**config.mk**
```make
export PLATFORM = ihp-sg13g2
export DESIGN_NAME = mem_rr_arbiter
export DESIGN_NICKNAME = d
export VERILOG_FILES = /design/src/rtl/mem_rr_arbiter.sv
export SDC_FILE = /design/constraint.sdc
export NUM_CORES = 1
export LEC_CHECK = 0
export BUFFER_PORTS_ARGS = -buffer_cell sg13g2_buf_1
export CORE_ASPECT_RATIO = 0.9
export CORE_MARGIN = 22
export CORE_UTILIZATION = 31
export DETAILED_ROUTE_END_ITERATION = 7
export GPL_ROUTABILITY_DRIVEN = 0
export PLACE_DENSITY = 0.55
export SLEW_MARGIN = 10
export SYNTH_ARGS = -nofsm -noshare
export SYNTH_HDL_FRONTEND = slang
export SYNTH_SLANG_ARGS = --single-unit
```
**constraint.sdc**
```tcl
create_clock -name clk -period 1.15 [get_ports clk]
set_input_delay 0.115 -clock clk [delete_from_list [all_inputs] [get_ports clk]]
set_output_delay 0.115 -clock clk [all_outputs]
set_load 0.02 [all_outputs]
```
**src/rtl/mem_rr_arbiter.sv**
```systemverilog
`default_nettype none
// ============================================================================
// Module   : mem_rr_arbiter
// Purpose  : Round-robin sequencer sharing one single-port memory among
//            N_REQ requesters, one read/write transaction at a time.
// Revision : 1.0  initial release
// ============================================================================
module mem_rr_arbiter #(
   parameter int N_REQ = 4,
   parameter int AW    = 5,
   parameter int DW    = 8,
   parameter int PW    = $clog2(N_REQ)
) (
   input  logic                clk,
   input  logic                rst_n,
   input  logic [N_REQ-1:0]    req,
   input  logic [N_REQ-1:0]    we,
   input  logic [N_REQ*AW-1:0] addr,
   input  logic [N_REQ*DW-1:0] wdata,
   output logic [N_REQ-1:0]    ack,
   output logic [DW-1:0]       rdata,
   output logic [PW-1:0]       gnt_id,
   output logic                busy,
   output logic                mem_read,
   output logic                mem_write,
   output logic [AW-1:0]       mem_addr,
   output logic [DW-1:0]       mem_data_in,
   input  logic [DW-1:0]       mem_data_out
);

   typedef enum logic [1:0] {
      S_IDLE   = 2'd0,
      S_ACCESS = 2'd1,
      S_DONE   = 2'd2
   } state_t;

   state_t           state_q, state_d;
   logic [PW-1:0]    ptr_q, ptr_d;
   logic [N_REQ-1:0] ack_q, ack_d;
   logic [PW-1:0]    gnt_id_q, gnt_id_d;
   logic             busy_q, busy_d;
   logic             mem_read_q, mem_read_d;
   logic             mem_write_q, mem_write_d;
   logic [AW-1:0]    mem_addr_q, mem_addr_d;
   logic [DW-1:0]    mem_data_in_q, mem_data_in_d;

   logic [AW-1:0]    addr_a  [N_REQ];
   logic [DW-1:0]    wdata_a [N_REQ];

   logic             found;
   logic [PW-1:0]    grant;
   logic [PW:0]      slot;

   for (genvar g = 0; g < N_REQ; g++) begin : g_unpack
      assign addr_a[g]  = addr[g*AW +: AW];
      assign wdata_a[g] = wdata[g*DW +: DW];
   end

   // Search upward from ptr with wrap; slot is one bit wider so the
   // modulo works for non-power-of-two N_REQ.
   always_comb begin
      found = 1'b0;
      grant = '0;
      slot  = '0;
      for (int k = 0; k < N_REQ; k++) begin
         slot = {1'b0, ptr_q} + (PW+1)'(k);
         if (slot >= (PW+1)'(N_REQ)) begin
            slot = slot - (PW+1)'(N_REQ);
         end
         if (!found && req[slot[PW-1:0]]) begin
            found = 1'b1;
            grant = slot[PW-1:0];
         end
      end
   end

   always_comb begin
      state_d       = state_q;
      ptr_d         = ptr_q;
      ack_d         = ack_q;
      gnt_id_d      = gnt_id_q;
      busy_d        = busy_q;
      mem_read_d    = mem_read_q;
      mem_write_d   = mem_write_q;
      mem_addr_d    = mem_addr_q;
      mem_data_in_d = mem_data_in_q;

      case (state_q)
         S_IDLE: begin
            if (found) begin
               gnt_id_d      = grant;
               mem_addr_d    = addr_a[grant];
               mem_data_in_d = wdata_a[grant];
               mem_write_d   = we[grant];
               mem_read_d    = ~we[grant];
               busy_d        = 1'b1;
               if (grant == PW'(N_REQ-1)) begin
                  ptr_d = '0;
               end else begin
                  ptr_d = grant + 1'b1;
               end
               state_d = S_ACCESS;
            end
         end
         S_ACCESS: begin
            mem_read_d  = 1'b0;
            mem_write_d = 1'b0;
            ack_d       = N_REQ'(1) << gnt_id_q;
            state_d     = S_DONE;
         end
         S_DONE: begin
            ack_d   = '0;
            busy_d  = 1'b0;
            state_d = S_IDLE;
         end
         default: begin
            ack_d       = '0;
            busy_d      = 1'b0;
            mem_read_d  = 1'b0;
            mem_write_d = 1'b0;
            state_d     = S_IDLE;
         end
      endcase
   end

   always_ff @(posedge clk) begin
      if (!rst_n) begin
         state_q       <= S_IDLE;
         ptr_q         <= '0;
         ack_q         <= '0;
         gnt_id_q      <= '0;
         busy_q        <= 1'b0;
         mem_read_q    <= 1'b0;
         mem_write_q   <= 1'b0;
         mem_addr_q    <= '0;
         mem_data_in_q <= '0;
      end else begin
         state_q       <= state_d;
         ptr_q         <= ptr_d;
         ack_q         <= ack_d;
         gnt_id_q      <= gnt_id_d;
         busy_q        <= busy_d;
         mem_read_q    <= mem_read_d;
         mem_write_q   <= mem_write_d;
         mem_addr_q    <= mem_addr_d;
         mem_data_in_q <= mem_data_in_d;
      end
   end

   assign ack         = ack_q;
   assign gnt_id      = gnt_id_q;
   assign busy        = busy_q;
   assign mem_read    = mem_read_q;
   assign mem_write   = mem_write_q;
   assign mem_addr    = mem_addr_q;
   assign mem_data_in = mem_data_in_q;
   assign rdata       = mem_data_out;

`ifndef SYNTHESIS
   always_ff @(posedge clk) begin
      if (rst_n) begin
         assert (!(mem_read_q && mem_write_q));
         assert ($onehot0(ack_q));
      end
   end
`endif

endmodule
`default_nettype wire

```
==> results of run 1 <==
-- metal layers --
metal	vias up	global-route usage	wire [um]
Metal1	816	-	-
Metal2	615	0.1190	3878
Metal3	8	0.07694	3084
Metal4	0	0.0002433	25
Metal5	-	0	0
-- cell usage in the layout, fill, tap and decap left out, drive strengths merged, types with 3 or more instances in the layout --
cell and n:
buf 112, nand2 30, mux2 27, tiehi 26, dfrbpq 26, a22oi 18, nor2 14, inv 12
a21oi 10, and2 3
-- kinds of logic after synthesis --
group | after synthesis | share of synthesized area
mux | 28 | 0.1845
flops | 26 | 0.4450
compound gates | 30 | 0.1101
xor+xnor | 1 | 0.005071
other cells | 1 | 0.002535
buf+inv | 25 | 0.08177
simple gates | 57 | 0.1711
-- registers in the layout (all words and copies together) (netlist names) --
register     count
mem_data_in      8
mem_addr         5
ack              4
gnt_id           2
ptr_q            2
state_q          2
busy             1
mem_read         1
mem_write        1
-- timing repair --
item / CTS / global route
pin swaps: 1 / 15
gates resized for setup: 2 / 8
gates cloned: 0 / 0
setup buffers: 4 / 2
endpoints found under the setup margin: 7 / 16
-- worst max path at each step --
| stage | start | to | slack [ns] | cells past startpoint |
|---|---|---|---|---|
| 2_1_floorplan | ptr_q[1] | mem_read | 0.12 | 6 |
| 3_3_place_gp | req[1] | mem_data_in[7] | -0.02 | 9 |
| 3_5_place_dp | req[1] | mem_addr[0] | -0.04 | 8 |
| 4_1_cts | ptr_q[1] | mem_read | 0.006 | 6 |
| 5_1_grt | ptr_q[0] | mem_read | -0.05 | 6 |
| 6_report | ptr_q[1] | mem_read | 0.04 | 6 |
-- power by group --
group	total, W	internal, W	switching (W)
Sequential	0.00142	0.00138	0.0000408
Combinational	0.000691	0.000363	0.000329
Clock	0.000367	0.000166	0.000201
Total	0.00248	0.00191	0.000570
-- stage by stage --
stage	total power, W	hold slack [ns]	setup TNS [ns]	cell area [um^2]
after floorplan	0.001910	0.2015	0	3045
after global placement	0.002091	0.2301	-0.06859	3665
after detailed placement	0.002096	0.2301	-0.2385	3665
after CTS	0.002483	0.1234	0	3798
after global routing	0.002600	0.1273	-0.3118	3847
final	0.002482	0.1264	0	3847
-- final cells by class --
| type | instances | area share |
|---|---|---|
| tie | 26 | 0.04906 |
| timing repair buffer | 107 | 0.2316 |
| clock inverter | 2 | 0.002830 |
| sequential | 26 | 0.3321 |
| clock buffer | 5 | 0.01887 |
| inverter | 10 | 0.01509 |
| multi-input combinational | 116 | 0.3505 |
==> flow_metrics.env, run 1 <==
export IMPL_cp_cell_sequence="a21oi_2 -> o21ai_1 -> a21oi_2 -> mux4_1 -> mux2_1 -> nor3_2"
export IMPL_rr_worst_depth=6
export IMPL_routed_via_density=4.928
export IMPL_grt_pass1_wl_mm=10.06
export IMPL_fin_ws_ns=0.04409
export IMPL_hold_class="in2reg"
export IMPL_clock_sinks=26
export IMPL_critPathSlowestCell="mux4_1"
export IMPL_whs_path_depth=2
export IMPL_crit_family="multiplexers"
export IMPL_slew_headroom=0.9234
export IMPL_multi_input_comb_area_um2=1348
export IMPL_instances_no_fill=292
export IMPL_whs_endpoint="ptr_q[1]"
export IMPL_pin_count=100
export IMPL_area_growth_pct=34.35
export IMPL_initial_core_util=0.3267
export IMPL_worstPathRequired_ns=1.22
export IMPL_worst_endpoint_arrival_ns=1.17
export IMPL_synth_seq_cells=26
export IMPL_timing_final_crit_share=0.9617
export IMPL_slowest_delay_ns=0.28
export IMPL_num_nets_final=362
export IMPL_nWellTaps=0
export IMPL_die_area_um2=19640
export IMPL_netlist_area_um2=2863
export IMPL_htree_levels=2
export IMPL_r2r_start="ptr_q[1]"
export IMPL_cap_violations=0
export IMPL_path_max_fanout=5
export IMPL_leakagePower_nw=317.2
export IMPL_grt_max_degree=9
export IMPL_nFillCells=583
export IMPL_pre_cts_ws_ns=-0.03946
export IMPL_cts_hold_buf=0
export IMPL_dp_hpwl_mm=5.937
export IMPL_drive_gt1_frac=0.1062
export IMPL_cts_tree="built"
export IMPL_antenna_found_initial=0
export IMPL_ys_flop_type="dfrbpq_1"
export IMPL_fanout_violations=0
export IMPL_synthTopCellsByCount="30 x nand2_1, 27 x mux2_1, 26 x dfrbpq_1, 18 x a22oi_1, 12 x nor2_1"
export IMPL_fin_crit_ns=1.106
export IMPL_worst_pin_slew_ns=0.1922
export IMPL_clockRootBuffer="buf_4"
export IMPL_p_per_area_nw_per_um2=645.2
export IMPL_drcViolationCount=0
export IMPL_antennaDiodeCount=0
export IMPL_cts_clk_slew_worst_paths_ns=0.05
export IMPL_cp_common_cell="a21oi_2"
export IMPL_layout_area_seq_um2=1277
export IMPL_post_synth_num_cell_types=27
export IMPL_final_core_util=0.4389
export IMPL_finalSetupViolCount=0
export IMPL_synth_top_area_frac=0.4450
export IMPL_dp_cells=279
export IMPL_first_global_vias=1555
export IMPL_timing_rr_end="mem_read"
export IMPL_port_buffer_count=83
export IMPL_clock_fmax_mhz=904.2
export IMPL_finalClockSkew_ns=0.004660
export IMPL_cp_end_kind="flip-flop"
export IMPL_synth_most_common_cell="nand2_1"
export IMPL_vias=1439
export IMPL_syn_avg_cell_area_um2=17.04
export IMPL_synth_yosys_seq_area_share=0.4450
export IMPL_status="complete, no violations"
export IMPL_grt_use_total=0.04758
export IMPL_dr_pass1_iters=4
export IMPL_synthCells=168
export IMPL_min_delay_start="rst_n"
export IMPL_dr_first_iter_drc_count=67
export IMPL_dieHeight_um=135.2
export IMPL_clock_path_buffers=2
export IMPL_routed_wl_mm=6.988
export IMPL_postRouteAntennaNets=0
export IMPL_die_w_um=145.3
export IMPL_path_class="reg2reg"
export IMPL_hold_viol=0
export IMPL_critical_path_buf_inv_count=0
export IMPL_yosysWarningCount=1
export IMPL_r2r_setup_slack_ns=0.04
export IMPL_grt_ovfl_total=0
export IMPL_synthTopCellsByArea="dfrbpq_1 44%, mux2_1 17%, nand2_1 7.6%"
export IMPL_wl_per_cell_um=23.93
export IMPL_slew_violations=0
export IMPL_vdd_drop_max_mv=4.639
export IMPL_yosysTopAreaCell="dfrbpq_1"
export IMPL_cts_buffers=5
export IMPL_clk_latency_ns=0.20
export IMPL_row_count=23
export IMPL_rsz0062_at_grt="true"
export IMPL_start_kind="flip-flop"
export IMPL_core_area_um2=8764
Power figures use the tool's default switching activity.
==> run 2, diff against run 1 <==
--- a/config.mk
+++ b/config.mk
@@ -11,7 +11,7 @@
 export CORE_UTILIZATION = 31
 export DETAILED_ROUTE_END_ITERATION = 7
 export GPL_ROUTABILITY_DRIVEN = 0
-export PLACE_DENSITY = 0.55
+export PLACE_DENSITY = 0.58
 export SLEW_MARGIN = 10
 export SYNTH_ARGS = -nofsm -noshare
 export SYNTH_HDL_FRONTEND = slang
==> constraint.sdc (replaced) <==
create_clock -name clk -period 1 [get_ports clk]
set_input_delay 0.1 -clock clk [delete_from_list [all_inputs] [get_ports clk]]
set_output_delay 0.1 -clock clk [all_outputs]
set_load 0.02 [all_outputs]
==> flow_metrics.env, run 2 (synthesis results as in run 1) <==
export IMPL_clock_fmax_mhz=920.5
export IMPL_routed_wl_mm=7.201
export IMPL_fin_crit_ns=1.086
export IMPL_leakagePower_nw=315.6
export IMPL_row_count=23
export IMPL_r2r_setup_slack_ns=-0.09
export IMPL_pin_count=100
export IMPL_path_max_fanout=7
export IMPL_first_global_vias=1584
export IMPL_postRouteAntennaNets=0
export IMPL_layout_common_cells="100 x buf_1, 30 x nand2_1, 27 x mux2_1, 26 x tiehi, 24 x dfrbpq_1"
export IMPL_cp_cell_sequence="inv_2 -> a22oi_1 -> a22oi_1 -> buf_8 -> buf_16 -> mux4_1 -> buf_1 -> nor2b_2 -> nor4_2"
export IMPL_critPathSlowestCell="dfrbpq_2"
export IMPL_final_common_cell="buf_1"
export IMPL_slew_violations=0
export IMPL_r2r_start="ptr_q[0]"
export IMPL_cp_end_kind="flip-flop"
export IMPL_cp_num_cells=9
export IMPL_start_kind="flip-flop"
export IMPL_htree_levels=2
export IMPL_num_nets_final=369
export IMPL_timing_rr_end="mem_write"
export IMPL_path_class="reg2reg"
export IMPL_wl_per_cell_um=24.00
export IMPL_cts_tree="built"
export IMPL_critical_path_buf_inv_count=4
export IMPL_slowest_delay_ns=0.21
export IMPL_clockRootBuffer="buf_4"
export IMPL_violations="negative setup slack"
export IMPL_tns_ns=-0.7479
export IMPL_grt_ovfl_total=0
export IMPL_drive_gt1_frac=0.1200
export IMPL_dp_hpwl_mm=6.113
export IMPL_rsz0062_at_grt="true"
export IMPL_grt_pass1_wl_mm=10.58
export IMPL_worstPathRequired_ns=1.06
export IMPL_clock_sinks=26
export IMPL_cp_common_cell="a22oi_1"
export IMPL_core_area_um2=8764
export IMPL_nWellTaps=0
export IMPL_port_buffer_count=83
export IMPL_largest_reg_flops=8
export IMPL_slew_headroom=0.9165
export IMPL_die_w_um=145.3
export IMPL_vdd_drop_max_mv=25.06
export IMPL_antenna_found_initial=0
export IMPL_finalSetupViolCount=16
export IMPL_final_core_util=0.4563
export IMPL_worst_endpoint_arrival_ns=1.15
export IMPL_cts_clk_slew_worst_paths_ns=0.05
export IMPL_timing_final_crit_share=1.086
export IMPL_cap_violations=0
export IMPL_cts_buffers=5
export IMPL_dr_pass1_iters=4
export IMPL_fin_ws_ns=-0.08632
export IMPL_endpoint="mem_write"
export IMPL_initial_core_util=0.3267
export IMPL_routed_via_density=4.917
export IMPL_drcViolationCount=0
export IMPL_dr_first_iter_drc_count=51
export IMPL_status="finished with violations"
export IMPL_hold_class="in2reg"
export IMPL_grt_use_total=0.04989
export IMPL_clk_latency_ns=0.20
export IMPL_crit_family="buffers and inverters"
export IMPL_fanout_violations=0
export IMPL_vias=1475
export IMPL_crit_start="ptr_q[0]"
export IMPL_dieHeight_um=135.2
export IMPL_worst_pin_slew_ns=0.2093
export IMPL_finalClockSkew_ns=0.004671
export IMPL_die_area_um2=19640
export IMPL_rr_worst_depth=9
export IMPL_grt_max_degree=9
export IMPL_hold_viol=0
export IMPL_p_per_area_nw_per_um2=735.5
export IMPL_antennaDiodeCount=0
export IMPL_clock_path_buffers=2
export IMPL_area_growth_pct=39.67
run 2: changes by cell type in the layout (fill, tap and decap cells not counted), sizes merged:
cell / previous run / this run
buf: 112 / 120
run 2: stage by stage:
step	power, W	cell area (um^2)	cells	hold WS, ns	setup WS, ns
CTS	0.002970	3979	299	0.08199	-0.09546
floorplan	0.002200	3050	193	0.1865	-0.008956
global placement	0.002448	3774	288	0.2001	-0.1227
global route	0.003091	3999	300	0.08934	-0.1808
detailed placement	0.002456	3774	288	0.2001	-0.1434
finish	0.002941	3999	300	0.09332	-0.08632
run 2: cell type report:
class                   instances  area [um^2]
inverters                      10        58.06
clock inverters                 2        10.89
clock buffers                   6        79.83
tie cells                      26        188.7
fillers                       557         4765
multi-input cells             116         1357
flip-flops and latches         26         1277
repair buffers                114         1027
run 2: worst register-to-register path: stages, from the launching register on:
cell      delay [ns]
dfrbpq_2        0.21
inv_2           0.04
a22oi_1         0.07
a22oi_1         0.11
buf_8           0.12
buf_16          0.08
mux4_1          0.12
buf_1           0.09
nor2b_2         0.03
nor4_2          0.08
run 2: power by group:
group	total, W	internal [W]	switching [W]
combinational	0.000876	0.000480	0.000395
clock	0.000428	0.000202	0.000226
sequential	0.00164	0.00159	0.0000472
total	0.00294	0.00227	0.000669
run 2: metal layers:
metal	up-vias	GRT usage	share of wire	routed length (um)
Metal4	0	0.0004866	0.0087	63
Metal2	634	0.1321	0.59	4219
Metal1	831	-	-	-
Metal3	10	0.07517	0.41	2919
Metal5	-	0	0	0
run 2: worst min-delay path by stage:
| stage | start | to | slack, ns | depth (start not counted) |
|---|---|---|---|---|
| 3_3_place_gp | mem_data_out[0] | rdata[0] | 0.20 | 0 |
| 5_1_grt | rst_n | state_q[0] | 0.09 | 2 |
| 4_1_cts | rst_n | state_q[0] | 0.08 | 2 |
| 2_1_floorplan | rst_n | ptr_q[1] | 0.19 | 1 |
| 6_report | rst_n | state_q[0] | 0.09 | 2 |
| 3_5_place_dp | mem_data_out[0] | rdata[0] | 0.20 | 0 |
run 2: repair_timing:
item,4_1_cts,5_1_grt
pin swaps,15,9
gates resized for setup,9,2
setup buffers,3,1
hold buffers,0,0
setup endpoints to repair,16,16
==> run 3, diff against run 2 <==
--- a/config.mk
+++ b/config.mk
@@ -7,7 +7,6 @@
 export LEC_CHECK = 0
 export BUFFER_PORTS_ARGS = -buffer_cell sg13g2_buf_1
 export CORE_ASPECT_RATIO = 0.9
-export CORE_MARGIN = 22
 export CORE_UTILIZATION = 31
 export DETAILED_ROUTE_END_ITERATION = 7
 export GPL_ROUTABILITY_DRIVEN = 0
==> flow_metrics.env, run 3 (synthesis results as in run 1) <==
export IMPL_leakagePower_nw=313.7
export IMPL_hold_viol=0
export IMPL_final_area_um2=4053
export IMPL_endpoint="mem_data_in[3]"
export IMPL_layout_common_cells="99 x buf_1, 30 x nand2_1, 27 x mux2_1, 26 x tiehi, 24 x dfrbpq_1"
export IMPL_gr_usage_metal3=0.07921
export IMPL_cts_tree="built"
export IMPL_hold_class="in2reg"
export IMPL_cp_end_kind="flip-flop"
export IMPL_nWellTaps=0
export IMPL_clk_latency_ns=0.19
export IMPL_clock_sinks=26
export IMPL_dr_first_iter_drc_count=52
export IMPL_fin_crit_ns=1.103
export IMPL_grt_ovfl_total=0
export IMPL_dr_pass1_iters=4
export IMPL_timing_rr_end="mem_data_in[3]"
export IMPL_cts_buffers=5
export IMPL_core_area_um2=8764
export IMPL_grt_util_metal4=0.0002680
export IMPL_timing_final_crit_share=1.103
export IMPL_vias=1452
export IMPL_r2r_start="ptr_q[0]"
export IMPL_dieHeight_um=126.2
export IMPL_clock_fmax_mhz=907.0
export IMPL_grtUsagemetal2=0.1391
export IMPL_slew_violations=0
export IMPL_final_common_cell="buf_1"
export IMPL_drive_gt1_frac=0.1229
export IMPL_finalSetupViolCount=15
export IMPL_clock_path_buffers=2
export IMPL_violations="negative setup slack"
export IMPL_status="finished with violations"
export IMPL_worstPathRequired_ns=1.07
export IMPL_fin_ws_ns=-0.1025
export IMPL_rsz0062_at_grt="true"
export IMPL_cap_violations=0
export IMPL_path_class="reg2reg"
export IMPL_vdd_drop_max_mv=6.886
export IMPL_num_nets_final=370
export IMPL_worst_pin_slew_ns=0.1805
export IMPL_whs_ns=0.09362
export IMPL_dp_hpwl_mm=5.742
export IMPL_nFillCells=555
export IMPL_finalClockSkew_ns=0.006477
export IMPL_pin_count=100
export IMPL_initial_core_util=0.3267
export IMPL_post_dp_cell_area_um2=3783
export IMPL_routed_via_density=4.824
export IMPL_r2r_setup_slack_ns=-0.10
export IMPL_wl_per_cell_um=22.44
export IMPL_drcViolationCount=0
export IMPL_min_delay_start="rst_n"
export IMPL_power_w=0.002973
export IMPL_busiest_layer="Metal2"
export IMPL_final_core_util=0.4625
export IMPL_worst_endpoint_arrival_ns=1.18
export IMPL_htree_levels=2
export IMPL_postRouteAntennaNets=0
export IMPL_grt_max_degree=9
export IMPL_crit_start="ptr_q[0]"
export IMPL_routed_wl_mm=6.754
export IMPL_start_kind="flip-flop"
export IMPL_cts_clk_slew_worst_paths_ns=0.05
export IMPL_antennaDiodeCount=0
export IMPL_path_max_fanout=8
export IMPL_fanout_violations=0
export IMPL_die_w_um=136.3
export IMPL_grt_pass1_wl_mm=10.06
export IMPL_row_count=23
export IMPL_rr_worst_depth=8
export IMPL_tns_ns=-1.079
export IMPL_first_global_vias=1552
export IMPL_antenna_found_initial=0
export IMPL_clockRootBuffer="buf_4"
export IMPL_largest_reg_flops=8
export IMPL_port_buffer_count=83
export IMPL_p_per_area_nw_per_um2=733.5
export IMPL_grt_use_total=0.05306
export IMPL_die_area_um2=17200
export IMPL_slew_headroom=0.9280
export IMPL_area_growth_pct=41.57
[run 3: cell types whose count changed in the layout (fill, tap and decap cells not counted), sizes merged]
cell  delta
buf      +1
[run 3: routing by layer]
| layer | wire [um] | part of all wire |
|---|---|---|
| Metal5 | 0 | 0 |
| Metal2 | 3919 | 0.58 |
| Metal3 | 2769 | 0.41 |
| Metal4 | 65 | 0.0096 |
[run 3: worst min path at each step]
stage	endpoint	depth (start not counted)
after floorplan	ptr_q[1]	1
after global placement	rdata[0]	0
after detailed placement	rdata[0]	0
after CTS	state_q[0]	2
after global routing	state_q[0]	2
final	state_q[0]	2
[run 3: repair_timing]
| item | 4_1_cts | 5_1_grt |
|---|---|---|
| endpoints found under the setup margin | 16 | 17 |
| gates resized for setup | 13 | 2 |
| cloned | 0 | 0 |
| setup buffers | 2 | 3 |
| pin swaps | 23 | 7 |
| hold buffers | 0 | 0 |
[run 3: report_power, final]
part	internal [W]	switching [W]
combinational	0.000506	0.000395
clock	0.000202	0.000229
sequential	0.00159	0.0000507
[run 3: worst max-delay path: stages, from the launching register on]
cell and delay (ns):
dfrbpq_2 0.21, inv_4 0.03, a22oi_1 0.06, a22oi_1 0.14
buf_8 0.14, buf_16 0.08, mux2_1 0.15, a22oi_1 0.11
nand2_1 0.06
[run 3: area by class of cell]
| class | instances | area (um^2) | share of cell area |
|---|---|---|---|
| multi-input combinational | 116 | 1354 | 0.3339 |
| clock buffer | 6 | 79.83 | 0.01970 |
| inverter | 10 | 61.69 | 0.01522 |
| tie | 26 | 188.7 | 0.04655 |
| timing repair buffer | 115 | 1081 | 0.2668 |
| clock inverter | 2 | 10.89 | 0.002686 |
| sequential | 26 | 1277 | 0.3151 |
[run 3: per-stage QoR]
step	worst slack, ns	instances
3_3_place_gp	-0.1202	288
5_1_grt	-0.1969	301
6_report	-0.1025	301
2_1_floorplan	-0.008956	193
4_1_cts	-0.1201	298
3_5_place_dp	-0.1613	288
